$ cat src/rtl/ps_pkg.sv
// rtl/ps_pkg.sv - shared PacketStream types and helpers
package ps_pkg;

    typedef enum logic {
        PASS = 1'b0,
        DROP = 1'b1
    } ps_limiter_state_t;

    // A MAXLEN of 1 still needs a 1-bit word counter to keep widths legal
    function automatic int wcnt_width(input int maxlen);
        return (maxlen > 1) ? $clog2(maxlen) : 1;
    endfunction

endpackage

$ cat src/rtl/ps_pkt_limiter_if.sv
// rtl/ps_pkt_limiter_if.sv - PacketStream word interface
interface ps_pkt_limiter_if #(
    parameter int DWIDTH = 8
);
    logic [DWIDTH-1:0] dat;
    logic              val;
    logic              eop;
    logic              rdy;

    modport master (output dat, output val, output eop, input rdy);
    modport slave  (input dat, input val, input eop, output rdy);

endinterface

$ cat src/rtl/ps_skid_buffer.sv
// rtl/ps_skid_buffer.sv - 2-entry valid/ready register slice with registered ready
module ps_skid_buffer #(
    parameter int WIDTH = 9
) (
    input  logic             clk,
    input  logic             reset,
    input  logic [WIDTH-1:0] up_dat,
    input  logic             up_val,
    output logic             up_rdy,
    output logic [WIDTH-1:0] dn_dat,
    output logic             dn_val,
    input  logic             dn_rdy
);

    logic [WIDTH-1:0] main_dat, main_dat_n;
    logic [WIDTH-1:0] skid_dat, skid_dat_n;
    logic             main_val, main_val_n;
    logic             skid_val, skid_val_n;
    logic             accept;
    logic             load;

    always_comb begin
        accept     = up_val & up_rdy;
        load       = ~main_val | dn_rdy;
        main_dat_n = main_dat;
        main_val_n = main_val;
        skid_dat_n = skid_dat;
        skid_val_n = skid_val;
        if (load) begin
            // up_rdy is low whenever the skid entry holds a word
            if (skid_val) begin
                main_dat_n = skid_dat;
                main_val_n = 1'b1;
                skid_val_n = 1'b0;
            end else begin
                main_val_n = accept;
                if (accept) begin
                    main_dat_n = up_dat;
                end
            end
        end else if (accept) begin
            skid_dat_n = up_dat;
            skid_val_n = 1'b1;
        end
    end

    always_ff @(posedge clk or posedge reset) begin
        if (reset) begin
            main_dat <= '0;
            main_val <= 1'b0;
            skid_dat <= '0;
            skid_val <= 1'b0;
            up_rdy   <= 1'b0;
        end else begin
            main_dat <= main_dat_n;
            main_val <= main_val_n;
            skid_dat <= skid_dat_n;
            skid_val <= skid_val_n;
            up_rdy   <= ~skid_val_n;
        end
    end

    assign dn_dat = main_dat;
    assign dn_val = main_val;

endmodule

$ cat src/rtl/ps_pkt_limiter.sv
// rtl/ps_pkt_limiter.sv - truncates packets longer than MAXLEN words, counts truncations
module ps_pkt_limiter
    import ps_pkg::*;
#(
    parameter int DWIDTH = 8,
    parameter int MAXLEN = 256,
    parameter int CWIDTH = 16
) (
    input  logic              clk,
    input  logic              reset,
    ps_pkt_limiter_if.slave   i,
    ps_pkt_limiter_if.master  o,
    output logic              o_trunc,
    output logic [CWIDTH-1:0] trunc_cnt
);

    localparam int             WCW   = wcnt_width(MAXLEN);
    localparam logic [WCW-1:0] WLAST = WCW'(MAXLEN - 1);

    ps_limiter_state_t state, state_n;
    logic [WCW-1:0]    wcnt, wcnt_n;
    logic              accept;
    logic              at_limit;
    logic              trunc_ev;
    logic              skid_rdy;

    // Dropping must never stall on output backpressure
    assign i.rdy    = (state == DROP) | skid_rdy;
    assign accept   = i.val & i.rdy;
    assign at_limit = (wcnt == WLAST);

    always_comb begin
        state_n  = state;
        wcnt_n   = wcnt;
        trunc_ev = 1'b0;
        case (state)
            PASS: begin
                if (accept) begin
                    if (i.eop) begin
                        wcnt_n = '0;
                    end else if (at_limit) begin
                        wcnt_n   = '0;
                        trunc_ev = 1'b1;
                        state_n  = DROP;
                    end else begin
                        wcnt_n = wcnt + 1'b1;
                    end
                end
            end
            DROP: begin
                if (accept && i.eop) begin
                    state_n = PASS;
                end
            end
            default: state_n = PASS;
        endcase
    end

    always_ff @(posedge clk or posedge reset) begin
        if (reset) begin
            state     <= PASS;
            wcnt      <= '0;
            o_trunc   <= 1'b0;
            trunc_cnt <= '0;
        end else begin
            state   <= state_n;
            wcnt    <= wcnt_n;
            o_trunc <= trunc_ev;
            if (trunc_ev && (trunc_cnt != '1)) begin
                trunc_cnt <= trunc_cnt + 1'b1;
            end
        end
    end

    ps_skid_buffer #(
        .WIDTH (DWIDTH + 1)
    ) u_skid (
        .clk    (clk),
        .reset  (reset),
        .up_dat ({i.eop | at_limit, i.dat}),
        .up_val (i.val & (state == PASS)),
        .up_rdy (skid_rdy),
        .dn_dat ({o.eop, o.dat}),
        .dn_val (o.val),
        .dn_rdy (o.rdy)
    );

endmodule

$ cat src/flat_wrapper.sv
// flat-port wrapper written by rule: the top's interface ports become plain ports
module ps_pkt_limiter_flat import ps_pkg::*;
#(
    parameter int DWIDTH = 8,
    parameter int MAXLEN = 256,
    parameter int CWIDTH = 16
)
  (clk, reset, o_trunc, trunc_cnt, i_dat, i_val, i_eop, i_rdy, o_dat, o_val, o_eop, o_rdy);
  ps_pkt_limiter_if #(.DWIDTH(DWIDTH)) i_i ();
  ps_pkt_limiter_if #(.DWIDTH(DWIDTH)) o_i ();
  input  logic clk;
  input  logic reset;
  output logic o_trunc;
  output logic [CWIDTH-1:0] trunc_cnt;
  input wire logic [$bits(i_i.dat)-1:0] i_dat;
  input wire logic [$bits(i_i.val)-1:0] i_val;
  input wire logic [$bits(i_i.eop)-1:0] i_eop;
  output wire logic [$bits(i_i.rdy)-1:0] i_rdy;
  output wire logic [$bits(o_i.dat)-1:0] o_dat;
  output wire logic [$bits(o_i.val)-1:0] o_val;
  output wire logic [$bits(o_i.eop)-1:0] o_eop;
  input wire logic [$bits(o_i.rdy)-1:0] o_rdy;
  assign i_i.dat = i_dat;
  assign i_i.val = i_val;
  assign i_i.eop = i_eop;
  assign i_rdy = i_i.rdy;
  assign o_dat = o_i.dat;
  assign o_val = o_i.val;
  assign o_eop = o_i.eop;
  assign o_i.rdy = o_rdy;
  ps_pkt_limiter #(.DWIDTH(DWIDTH), .MAXLEN(MAXLEN), .CWIDTH(CWIDTH)) u_core (.clk(clk), .reset(reset), .i(i_i), .o(o_i), .o_trunc(o_trunc), .trunc_cnt(trunc_cnt));
endmodule
$ cat config.mk
export PLATFORM = asap7
export DESIGN_NAME = ps_pkt_limiter_flat
export DESIGN_NICKNAME = d
export VERILOG_FILES = /design/src/rtl/ps_pkg.sv /design/src/rtl/ps_pkt_limiter_if.sv /design/src/rtl/ps_skid_buffer.sv /design/src/rtl/ps_pkt_limiter.sv /design/src/flat_wrapper.sv
export SDC_FILE = /design/constraint.sdc
export NUM_CORES = 1
export LEC_CHECK = 0
export ABC_AREA = 1
export BUFFER_PORTS_ARGS = -buffer_cell BUFx2_ASAP7_75t_R
export CORE_UTILIZATION = 58
export CORNER = WC
export DETAILED_ROUTE_END_ITERATION = 10
export GPL_TIMING_DRIVEN = 0
export PLACE_DENSITY = 0.79
export SYNTH_ARGS = -nofsm -noshare
export SYNTH_HDL_FRONTEND = slang
export SYNTH_SLANG_ARGS = --single-unit
$ cat constraint.sdc
# times in ps, capacitances in fF
create_clock -name clk -period 525 [get_ports clk]
set_input_delay 78.75 -clock clk [delete_from_list [all_inputs] [get_ports clk]]
set_output_delay 78.75 -clock clk [all_outputs]
set_load 5 [all_outputs]
* Yosys cells after proc, flatten, opt, wreduce, memory -nomap -nowiden *
Index checks and enable logic that the tools add are counted.

cells by class
  add/subtract/negate cells = 2
  bitwise operators = 10
  muxes and demuxes = 13
  reduce and logical (&&, ||, !) cells = 6
  equality and inequality tests = 2

operator list
  cell                                                              number
  9-bit two-way mux                                                 2
  16-bit by 1-bit adder with 16-bit output (second input constant)  1
  8-bit two-way mux                                                 2
  16-bit inequality test (second input constant)                    1
  8-bit by 1-bit adder with 8-bit output (second input constant)    1
  8-bit equality test (second input constant)                       1
  1-bit two-way mux                                                 8
  2-bit AND reduction                                               3
  1-bit inverter                                                    4
  1-bit bitwise AND                                                 3
  1-bit OR                                                          3
  1-bit logical AND                                                 2
  1-bit one-hot mux with 2 select lines                             1
  2-bit nonzero test                                                1

word-level totals
  bits in registers = 47
  input bits = 13
  word-level logic and storage cells = 42
  output and inout bits = 28

* Logic depth before layout (Yosys ltp) *
Gate-level depths: netlist (run 1).

  depth after elaboration = 6
  depth in mapped cells = 9
  depth with buffers taken out = 8

* Modules after synthesis *
From an unflattened synthesis (run 1), not the netlist that was laid out.

unflattened totals
  cell total of the unflattened synthesis = 295
  area total of the unflattened synthesis = 43.507 um2

by module, submodules not included
  module          times used  area an instance (um2)  cells each
  ps_pkt_limiter  1           26.346                  189
  ps_skid_buffer  1           17.161                  106

* Worst setup path after synthesis (run 1) *
OpenSTA, ideal clock, no wires.

  path type = flip-flop to flip-flop
  from = register u_core.trunc_cnt[0]
  to = register u_core.trunc_cnt[10]
  path slack = 125.0 ps
  buffers on the path = 2
  library setup time = 36.9 ps
  arrival time = 363.1 ps
  cell stages (with the launch flop) = 9
  required time = 488.1 ps
  cells stage by stage = DFFASRHQNx1 -> NOR2x2 -> NAND2x2 -> NOR2x2 -> NAND3x1 -> OAI21x1 -> BUFx6f -> BUFx6f -> OAI21x1

between the ends
  cells in the longest elaborated chain, start to end = 2
  elaborated cells between the ends (all ways) = 3
  classes of those cells = add/sub: 1; eq/ne: 1; reduce/logical: 1

RTL lines
  element                                                                           line                  source
  from (decl)                                                                       ps_pkt_limiter.sv:14  output logic [CWIDTH-1:0] trunc_cnt
  from (signal assigned)                                                            ps_pkt_limiter.sv:70  trunc_cnt <= trunc_cnt + 1'b1;
  branches (longest 2 deep; another with 16-bit by 1-bit adder with 16-bit output)  --

Parallel ways; which one is timed is not known.
A chain may end at the register's enable or synchronous reset.

* Worst setup path in the final report (run 1) *
Ends and elaborated chain as after synthesis.

==> results.yml, run 1 <==
floorplan:
  start_util: 0.5925
  die_height_um: 10.21
  placementRows: 30
  floorplan.io_pins: 41
  dieWidth_um: 10.21
  dieArea_um2: 104.3
  design.core.area_um2: 66.05
placement:
  final_replace_weighted_congestion: 0.5557
  dp_cells: 420
  placement.io_buffers: 40
  place_hpwl_um: 473.8
synth:
  yosys_cell_types: 28
  yosysSeqAreaShare: 0.4553
  synth-warning-count: 1
  synth_area_per_cell_um2: 0.1439
  synth_cells: 272
  ys_ff_latch: 47
  total_standard_cell_area_after_synthesis_um2: 39.13
global_routing:
  grt.overflow.total: 0
  grt_start_max_net_pins: 22
  via_count_of_the_first_global_routing_pass: 2450
  grt_overall_usage: 0.07673
  wire_length_of_the_first_global_routing_pass_um: 1023
worst_setup_path:
  cp-end-kind: "flop"
  arrival_time_reported_for_the_critical_path_endpoint_ps: 494
  slowest_delay_ps: 131
  critical_path.slowest_cell: "DFFASRHQNx1"
  crit_type: "flop to flop"
  crit_path_max_fanout: 10
  crit_required_ps: 579
  setup.worst_path.start_class: "flop"
  cp_cell_sequence: "NOR2x2 > NAND2x2 > NOR2x2 > NAND3x1 > OAI21x1 > BUFx6f > BUFx6f > OAI21x1"
route:
  drt_pass1_iterations: 2
  drt-vias-per-instance: 5.718
  post_drt_wl_per_cell_um: 1.396
  total_vias_in_the_final_route: 2453
  detail_route.wirelength_um: 599
  ant_nets: 0
  post-route-drc-count: 0
  detailedRoute.firstIterationViolations: 70
clocking:
  cts_sink_cnt: 47
  ctsLongestPathBuffers: 2
  worstSkewPairLatency_ps: 82
  cts.root.buffer_cell: "BUFx2"
  tritoncts_clock_tree: "built"
  cts_buffers: 5
  cts_post_setup_buffers_inserted: 0
  cts.clk_slew.worst_paths_ps: 60
  ctsResizeCount: 0
  h_tree_level_count: 2
sta:
  final_clock_skew_ps: 9.374
  worst-slew-pin-transition_ps: 93.66
  slew_violations: 0
  final-hold-violation-count: 0
  rsz_0062_raised_after_global_routing: "false"
  finalSetupViolations: 0
  maxSlewHeadroom: 0.7073
  fin_crit_sh: 0.8392
  fin_crit_ps: 440.6
  max_freq_mhz: 2270
  tns_ps: 0
cells_and_area:
  syn2layout_area_growth_pct: 20.49
  antenna_cells: 0
  share_of_layout_cells_above_drive_strength_1: 0.2873
  finish.cell_count_without_fillers: 429
  final_util: 0.7139
  final_nets: 381
pwr:
  power_density_nw_per_um2: 4122
  power.total_w: 0.0001944
  ir_drop_v: 0.001154
  static-leakage-power_nw: 489.3
min_path:
  worst_hold_path_type: "input port to flop"
flow_run:
  cap_viol_max_count: 0
run_status:
  status: "finished clean"
==> state kept, by name, indices dropped and copies added (netlist names) <==
| name | flops |
|---|---|
| u_core.wcnt | 8 |
| u_core.u_skid.up_rdy | 1 |
| u_core.o_trunc | 1 |
| u_core.u_skid.dn_val | 1 |
| u_core.u_skid.skid_val | 1 |
| u_core.u_skid.dn_dat | 9 |
| u_core.trunc_cnt | 16 |
| u_core.state | 1 |
| u_core.u_skid.skid_dat | 9 |
==> layout by cell type, fill, tap and decap left out, drive strengths merged <==
| cell | instances |
|---|---|
| XOR2 | 12 |
| DFFASRHQN | 47 |
| AND3 | 8 |
| OR3 | 2 |
| AO21 | 33 |
| OAI21 | 18 |
| OAI22 | 2 |
| INV | 44 |
| OA21 | 3 |
| NAND2 | 29 |
| XNOR2 | 2 |
| NAND3 | 5 |
| AO22 | 1 |
| AOI21 | 5 |
| AO32 | 1 |
| NOR2 | 41 |
| NOR3 | 2 |
| BUF | 60 |
| AND2 | 7 |
| TIEHI | 47 |
==> worst paths after layout <==
kind	start	end	slack, ps	depth (start not counted)
setup / recovery	u_core.trunc_cnt[0]	u_core.trunc_cnt[10]	84	8
hold / removal	i_dat[5]	u_core.u_skid.skid_dat[5]	20	2
setup reg to reg	u_core.trunc_cnt[0]	u_core.trunc_cnt[10]	84	8
hold reg to reg	u_core.u_skid.dn_dat[8]	u_core.u_skid.dn_dat[8]	81	1
max in group asynchronous	reset	u_core.u_skid.dn_dat[5]	394	4
min in group asynchronous	reset	u_core.trunc_cnt[7]	30	3
==> layer usage <==
| metal | global-route usage | routed length (um) |
|---|---|---|
| M2 | 0.1606 | 217 |
| M7 | 0 | 0 |
| M3 | 0.1633 | 310 |
| M6 | 0 | 0 |
| M4 | 0.02564 | 46 |
| M5 | 0.02460 | 25 |
==> per-stage QoR <==
step | hold WS, ps | instance area [um^2] | setup WS [ps]
2_1_floorplan | 79.46 | 41.14 | 125.0
3_3_place_gp | 83.19 | 45.81 | 93.13
3_5_place_dp | 83.46 | 46.29 | 89.68
4_1_cts | 2.487 | 47.08 | 80.95
5_1_grt | 9.547 | 47.15 | 68.19
6_report | 19.69 | 47.15 | 84.40
==> cell type report <==
cell class / count / area [um^2]
buffer: 9 / 1.050
clock buffer: 8 / 0.7873
fill: 373 / 18.90
inverter: 44 / 2.056
multi-input combinational: 171 / 18.18
sequential: 47 / 17.82
tap: 60 / 1.750
tie: 47 / 2.056
timing repair buffer: 43 / 3.455
==> synthesized netlist by cell type (all sizes together) <==
master | number | share of area
NAND2 | 29 | 0.077
AND3 | 8 | 0.018
OR3 | 2 | 0.0045
INV | 44 | 0.052
OAI22 | 2 | 0.0075
AO32 | 1 | 0.0030
AND2 | 7 | 0.016
XNOR2 | 2 | 0.0082
TIEHI | 1 | 0.0011
DFFASRHQN | 47 | 0.46
AOI21 | 5 | 0.015
NOR3 | 2 | 0.0082
NAND3 | 5 | 0.024
BUF | 9 | 0.027
NOR2 | 41 | 0.096
XOR2 | 12 | 0.049
OAI21 | 18 | 0.054
AO22 | 1 | 0.0034
AO21 | 33 | 0.074
OA21 | 3 | 0.0078
==> report_power, final <==
part	switching, W	internal (W)	total (W)
clock network	0.0000246	0.0000191	0.0000437
registers	0.0000103	0.0000778	0.0000882
logic	0.0000344	0.0000277	0.0000625
==> timing repair <==
action                                 4_1_cts  5_1_grt
hold buffers                                 0        1
setup endpoints to repair                    0        0
endpoints found under the hold margin        0        9
==> critical path, delay by kind of cell (launching register included) <==
| family | cells | cell delay (ps) |
|---|---|---|
| buffers and inverters | 2 | 81 |
| flip-flops | 1 | 131 |
| AO/OA/AOI/OAI | 2 | 42 |
| AND/OR/NAND/NOR | 4 | 155 |
==> logic make-up after synthesis <==
family                    after synthesis  synth area share
and+or+nand+nor                        94            0.2433
AOI/OAI and AO/OA                      63            0.1639
buffers and inverters                  53           0.07899
DFF                                    47            0.4553
xor gates and xnor gates               14           0.05738
other                                   1          0.001118
Power figures use the tool's default switching activity.
==> run 2, diff against run 1 <==
==> constraint.sdc (replaced) <==
# times in ps, capacitances in fF
create_clock -name clk -period 450 [get_ports clk]
set_input_delay 67.5 -clock clk [delete_from_list [all_inputs] [get_ports clk]]
set_output_delay 67.5 -clock clk [all_outputs]
set_load 5 [all_outputs]
==> run 2 against run 1 <==
Effect of this change:
- total power rose by 17%
- critical path type unchanged
- first-iteration DRC count fell by 5.7%
- clock power rose by 17%
- wire length rose by 1.0%
- final area rose by 0.77%
- setup slack got worse by 63 ps
- register-to-register slack got worse by 63 ps
- global-route usage barely moved
- largest power group unchanged
==> results.yml, run 2 (synthesized netlist as in run 1, its figures left out) <==
clocking:
  cts.clk_slew.worst_paths_ps: 61
  cts.root.buffer_cell: "BUFx2"
  worstSkewPairLatency_ps: 82
  ctsResizeCount: 0
  cts_buffers: 5
  cts_sink_cnt: 47
  h_tree_level_count: 2
  tritoncts_clock_tree: "built"
  ctsLongestPathBuffers: 2
sta:
  slew_violations: 0
  rsz_0062_raised_after_global_routing: "false"
  maxSlewHeadroom: 0.7232
  final-hold-violation-count: 0
  fin_crit_sh: 0.9524
  worst-slew-pin-transition_ps: 88.59
  tns_ps: 0
  max_freq_mhz: 2333
  fin_crit_ps: 428.6
  final_clock_skew_ps: 9.335
  finalSetupViolations: 0
  finalWorstSetupSlack_ps: 21.41
placement:
  placement.io_buffers: 40
  place_hpwl_um: 473.8
  final_replace_weighted_congestion: 0.5557
  pre_cts_ws_ps: 14.68
  dp_cells: 420
worst_setup_path:
  crit_required_ps: 504
  crit_type: "flop to flop"
  crit_path_max_fanout: 10
  arrival_time_reported_for_the_critical_path_endpoint_ps: 482
  r2r.worst_path.cells: 8
  setup.worst_path.start_class: "flop"
  rr_startpoint: "u_core.trunc_cnt[0]"
  worst-r2r-setup-slack_ps: 21
  cp-end-kind: "flop"
  crit-reg2reg-capture: "u_core.trunc_cnt[10]"
min_path:
  timing.hold.worst_endpoint: "u_core.u_skid.skid_dat[5]"
  worst_hold_path.num_cells: 2
  worst_hold_path_type: "input port to flop"
  worst_hold_startpoint: "i_dat[5]"
global_routing:
  grt_overall_usage: 0.07680
  grt.overflow.total: 0
  wire_length_of_the_first_global_routing_pass_um: 1024
  grt_start_max_net_pins: 22
  via_count_of_the_first_global_routing_pass: 2456
  m2_use_gr: 0.1606
  groute.layer.m3.usage: 0.1636
  peak_usage_layer_in_the_global_routing_report: "M3"
  groute.layer.m4.usage: 0.02564
cells_and_area:
  largest_register_ff_count: 16
  max_flop_register: "u_core.trunc_cnt"
  final_util: 0.7194
  num-fill-cells: 376
  layout_commonest_cell: "BUFx2"
  sequential_cell_area_um2: 17.82
  antenna_cells: 0
  finish.cell_count_without_fillers: 434
  final_nets: 386
  share_of_layout_cells_above_drive_strength_1: 0.2968
  multi_input_gate_area_in_the_final_layout_um2: 18.18
  syn2layout_area_growth_pct: 21.42
  final_cell_mix: "54 x BUFx2, 47 x DFFASRHQNx1, 47 x TIEHIx1, 38 x NOR2x1, 35 x INVx1"
pwr:
  power_density_nw_per_um2: 4775
  power.total_w: 0.0002269
  ir_drop_v: 0.001345
  static-leakage-power_nw: 497.8
route:
  post-route-drc-count: 0
  detailedRoute.firstIterationViolations: 66
  detail_route.wirelength_um: 605
  total_vias_in_the_final_route: 2489
  m4WireLength_um: 49
  detail_route.wirelength.m2_um: 217
  drt_pass1_iterations: 2
  routed_length_on_m3_um: 313
  drt-vias-per-instance: 5.735
  post_drt_wl_per_cell_um: 1.394
  ant_nets: 0
floorplan:
  placementRows: 30
  design.core.area_um2: 66.05
  dieWidth_um: 10.21
  start_util: 0.5925
  floorplan.io_pins: 41
  die_height_um: 10.21
  dieArea_um2: 104.3
flow_run:
  cap_viol_max_count: 0
run_status:
  status: "finished clean"
-- run 2: cell types whose count changed in the layout (fill, tap and decap cells not counted) --
cell / delta
BUFx2: +5
-- run 2: report_power, final --
group	internal [W]	total, W	switching [W]
combinational	0.0000324	0.0000730	0.0000402
sequential	0.0000908	0.000103	0.0000120
clock	0.0000223	0.0000510	0.0000288
total	0.000145	0.000227	0.0000810
-- run 2: metal layers --
metal | up-vias | share of wire
M1 | 1000 | -
M2 | 1348 | 0.36
M3 | 113 | 0.52
M4 | 28 | 0.081
M5 | 0 | 0.041
M6 | 0 | 0
M7 | - | 0
-- run 2: stage by stage --
step	hold slack (ps)	area, um^2
after floorplan	78.09	41.14
after global placement	83.19	45.81
after detailed placement	83.46	46.29
after CTS	3.110	47.15
after global routing	0.9810	47.52
final	8.170	47.52
-- run 2: how the worst max path moves through the flow --
stage	start	endpoint	slack, ps	depth (start not counted)
final	u_core.trunc_cnt[0]	u_core.trunc_cnt[10]	21	8
after global routing	u_core.trunc_cnt[0]	u_core.trunc_cnt[3]	4	8
after CTS	u_core.trunc_cnt[0]	u_core.trunc_cnt[10]	6	8
after detailed placement	u_core.trunc_cnt[0]	u_core.trunc_cnt[3]	15	8
after global placement	u_core.trunc_cnt[0]	u_core.trunc_cnt[2]	18	8
after floorplan	u_core.trunc_cnt[0]	u_core.trunc_cnt[10]	50	8
-- run 2: cell type report --
| cell class | count | share of cell area |
|---|---|---|
| clock buffers | 8 | 0.01657 |
| tie cells | 47 | 0.04326 |
| plain buffers | 9 | 0.02209 |
| repair buffers | 48 | 0.08039 |
| flip-flops and latches | 47 | 0.3750 |
| well taps | 60 | 0.03682 |
| inverters | 44 | 0.04326 |
| multi-input cells | 171 | 0.3826 |
-- run 2: what timing repair did --
item	CTS	global route
hold endpoints to repair	9	1
setup buffers	0	4
hold buffers	1	1
setup endpoints to repair	0	8
-- run 2: critical path, stage by stage (launching register included) --
cell and delay (ps):
DFFASRHQNx1 123, NOR2x2 46, NAND2x2 39, NOR2x2 36, NAND3x1 29, OAI21x1 21
BUFx6f 41, BUFx6f 41, OAI21x1 21
==> run 3, diff against run 2 <==
--- a/config.mk
+++ b/config.mk
@@ -7,11 +7,12 @@
 export LEC_CHECK = 0
 export ABC_AREA = 1
 export BUFFER_PORTS_ARGS = -buffer_cell BUFx2_ASAP7_75t_R
-export CORE_UTILIZATION = 58
+export CORE_UTILIZATION = 64
 export CORNER = WC
+export CTS_BUF_LIST = BUFx2_ASAP7_75t_R
 export DETAILED_ROUTE_END_ITERATION = 10
 export GPL_TIMING_DRIVEN = 0
-export PLACE_DENSITY = 0.79
+export PLACE_DENSITY = 0.86
 export SYNTH_ARGS = -nofsm -noshare
 export SYNTH_HDL_FRONTEND = slang
 export SYNTH_SLANG_ARGS = --single-unit
==> constraint.sdc (replaced) <==
# times in ps, capacitances in fF
create_clock -name clk -period 530 [get_ports clk]
set_input_delay 79.5 -clock clk [delete_from_list [all_inputs] [get_ports clk]]
set_output_delay 79.5 -clock clk [all_outputs]
set_load 5 [all_outputs]
==> run 3 against run 2 <==
Effect of this change:
- critical path depth unchanged
- core utilization up 7.5 points
- via count shrank 2.0%
- clock power shrank 37%
- die area is 7.6% lower
- fmax is 2.0% lower
- first-iteration DRC count decreased by 56%
- final area shrank 1.7%
- critical endpoint is now u_core.trunc_cnt[3]
- largest cell class unchanged
==> results.yml, run 3 (synthesized netlist as in run 1, its figures left out) <==
placement:
  place_hpwl_um: 470.8
  final_replace_weighted_congestion: 0.5552
  pre_cts_ws_ps: 96.76
  placement.io_buffers: 40
min_path:
  worst_hold_path_type: "input port to flop"
route:
  drt_pass1_iterations: 4
  post-route-drc-count: 0
  total_vias_in_the_final_route: 2440
  drt-vias-per-instance: 5.768
  ant_nets: 0
  detailedRoute.firstIterationViolations: 29
  detail_route.wirelength.m2_um: 206
  post_drt_wl_per_cell_um: 1.392
  detail_route.wirelength_um: 589
  m4WireLength_um: 62
  routed_length_on_m3_um: 299
global_routing:
  grt_start_max_net_pins: 21
  grt_overall_usage: 0.08006
  via_count_of_the_first_global_routing_pass: 2367
  wire_length_of_the_first_global_routing_pass_um: 1024
  grt.overflow.total: 0
cells_and_area:
  antenna_cells: 0
  sequential_cell_area_um2: 17.82
  syn2layout_area_growth_pct: 19.30
  final_cell_mix: "49 x BUFx2, 47 x DFFASRHQNx1, 47 x TIEHIx1, 38 x NOR2x1, 35 x INVx1"
  share_of_layout_cells_above_drive_strength_1: 0.2834
  layout_commonest_cell: "BUFx2"
  num-fill-cells: 318
  multi_input_gate_area_in_the_final_layout_um2: 18.18
  final_nets: 381
  largest_register_ff_count: 16
  max_flop_register: "u_core.trunc_cnt"
worst_setup_path:
  crit_required_ps: 584
  crit_type: "flop to flop"
  cp-end-kind: "flop"
  crit_path_max_fanout: 10
  arrival_time_reported_for_the_critical_path_endpoint_ps: 492
  setup.worst_path.start_class: "flop"
run_status:
  status: "finished clean"
pwr:
  power.combinational.fraction: 0.342
  switchingPower_w: 0.00006801
  p_sw_frac: 0.3737
  clock_power_share: 0.177
  static-leakage-power_nw: 482.7
  ir_drop_v: 0.001242
  internal-power_w: 0.0001135
  seq_power_share: 0.481
  power_density_nw_per_um2: 3898
floorplan:
  start_util: 0.6657
  placementRows: 28
  dieArea_um2: 96.41
  floorplan.io_pins: 41
  design.core.area_um2: 58.79
  die_height_um: 9.819
  dieWidth_um: 9.819
sta:
  final-hold-violation-count: 0
  fin_hold_ws_ps: 20.96
  fin_crit_sh: 0.8256
  finalWorstSetupSlack_ps: 92.45
  maxSlewHeadroom: 0.7058
  finalSetupViolations: 0
  max_freq_mhz: 2285
  worst-slew-pin-transition_ps: 94.15
  rsz_0062_raised_after_global_routing: "false"
  fin_crit_ps: 437.6
  final_clock_skew_ps: 8.348
  slew_violations: 0
  tns_ps: 0
clocking:
  cts.root.buffer_cell: "BUFx2"
  cts_sink_cnt: 47
  worstSkewPairLatency_ps: 81
  cts.clk_slew.worst_paths_ps: 59
  h_tree_level_count: 2
  tritoncts_clock_tree: "built"
  cts_buffers: 5
  ctsLongestPathBuffers: 2
flow_run:
  cap_viol_max_count: 0
run 3: cell count changes in the layout (fill, tap and decap cells not counted), sizes merged:
| cell | change |
|---|---|
| BUF | -7 |
run 3: timing repair:
item	4_1_cts	5_1_grt
hold buffers	0	1
endpoints found under the hold margin	0	5
resized for setup	0	0
setup buffers	0	0
run 3: per-stage QoR:
step                utilization   power, W  area [um^2]  cells
finish                   0.7941  0.0001820        46.69    423
global route             0.7941  0.0001886        46.69    423
CTS                      0.7929  0.0001824        46.61    422
detailed placement       0.7855  0.0001515        46.17    416
global placement         0.7773  0.0001495        45.69    414
floorplan                     -  0.0001386        41.14    318
run 3: layer usage:
metal	part of all wire	global-route usage	vias to the layer above
M7	0	0	-
M6	0	0	0
M5	0.036	0.02385	0
M4	0.11	0.02913	21
M3	0.51	0.1592	128
M2	0.35	0.1800	1303
M1	-	-	988
run 3: cell type report:
| class | count | share of cell area |
|---|---|---|
| buffer | 9 | 0.02249 |
| clock buffer | 6 | 0.009369 |
| inverter | 44 | 0.04403 |
| multi-input combinational | 171 | 0.3894 |
| sequential | 47 | 0.3816 |
| tap | 56 | 0.03498 |
| tie | 47 | 0.04403 |
| timing repair buffer | 43 | 0.07402 |
run 3: critical path: stages, from the launching register on:
cell         delay [ps]
DFFASRHQNx1         130
NOR2x2               50
NAND2x2              40
NOR2x2               36
NAND3x1              28
OAI21x1              21
BUFx6f               41
BUFx6f               41
OAI21x1              21
run 3: worst paths after layout:
check                                   startpoint                         to  slack (ps)  depth (start not counted)
min in group asynchronous                    reset       u_core.trunc_cnt[12]          31                          3
setup reg to reg               u_core.trunc_cnt[0]        u_core.trunc_cnt[3]          92                          8
setup / recovery               u_core.trunc_cnt[0]        u_core.trunc_cnt[3]          92                          8
hold reg to reg            u_core.u_skid.dn_dat[8]    u_core.u_skid.dn_dat[8]          84                          1
max in group asynchronous                    reset    u_core.u_skid.dn_dat[7]         397                          4
hold / removal                            i_dat[4]  u_core.u_skid.skid_dat[4]          21                          2
run 3: power by group through the flow:
stage / combinational [W] / clock [W] / sequential (W)
2_1_floorplan: 0.0000501 / 0 / 0.0000885
3_3_place_gp: 0.0000604 / 0 / 0.0000891
3_5_place_dp: 0.0000621 / 0 / 0.0000894
4_1_cts: 0.0000623 / 0.0000326 / 0.0000875
5_1_grt: 0.0000654 / 0.0000349 / 0.0000883
6_report: 0.0000622 / 0.0000323 / 0.0000875
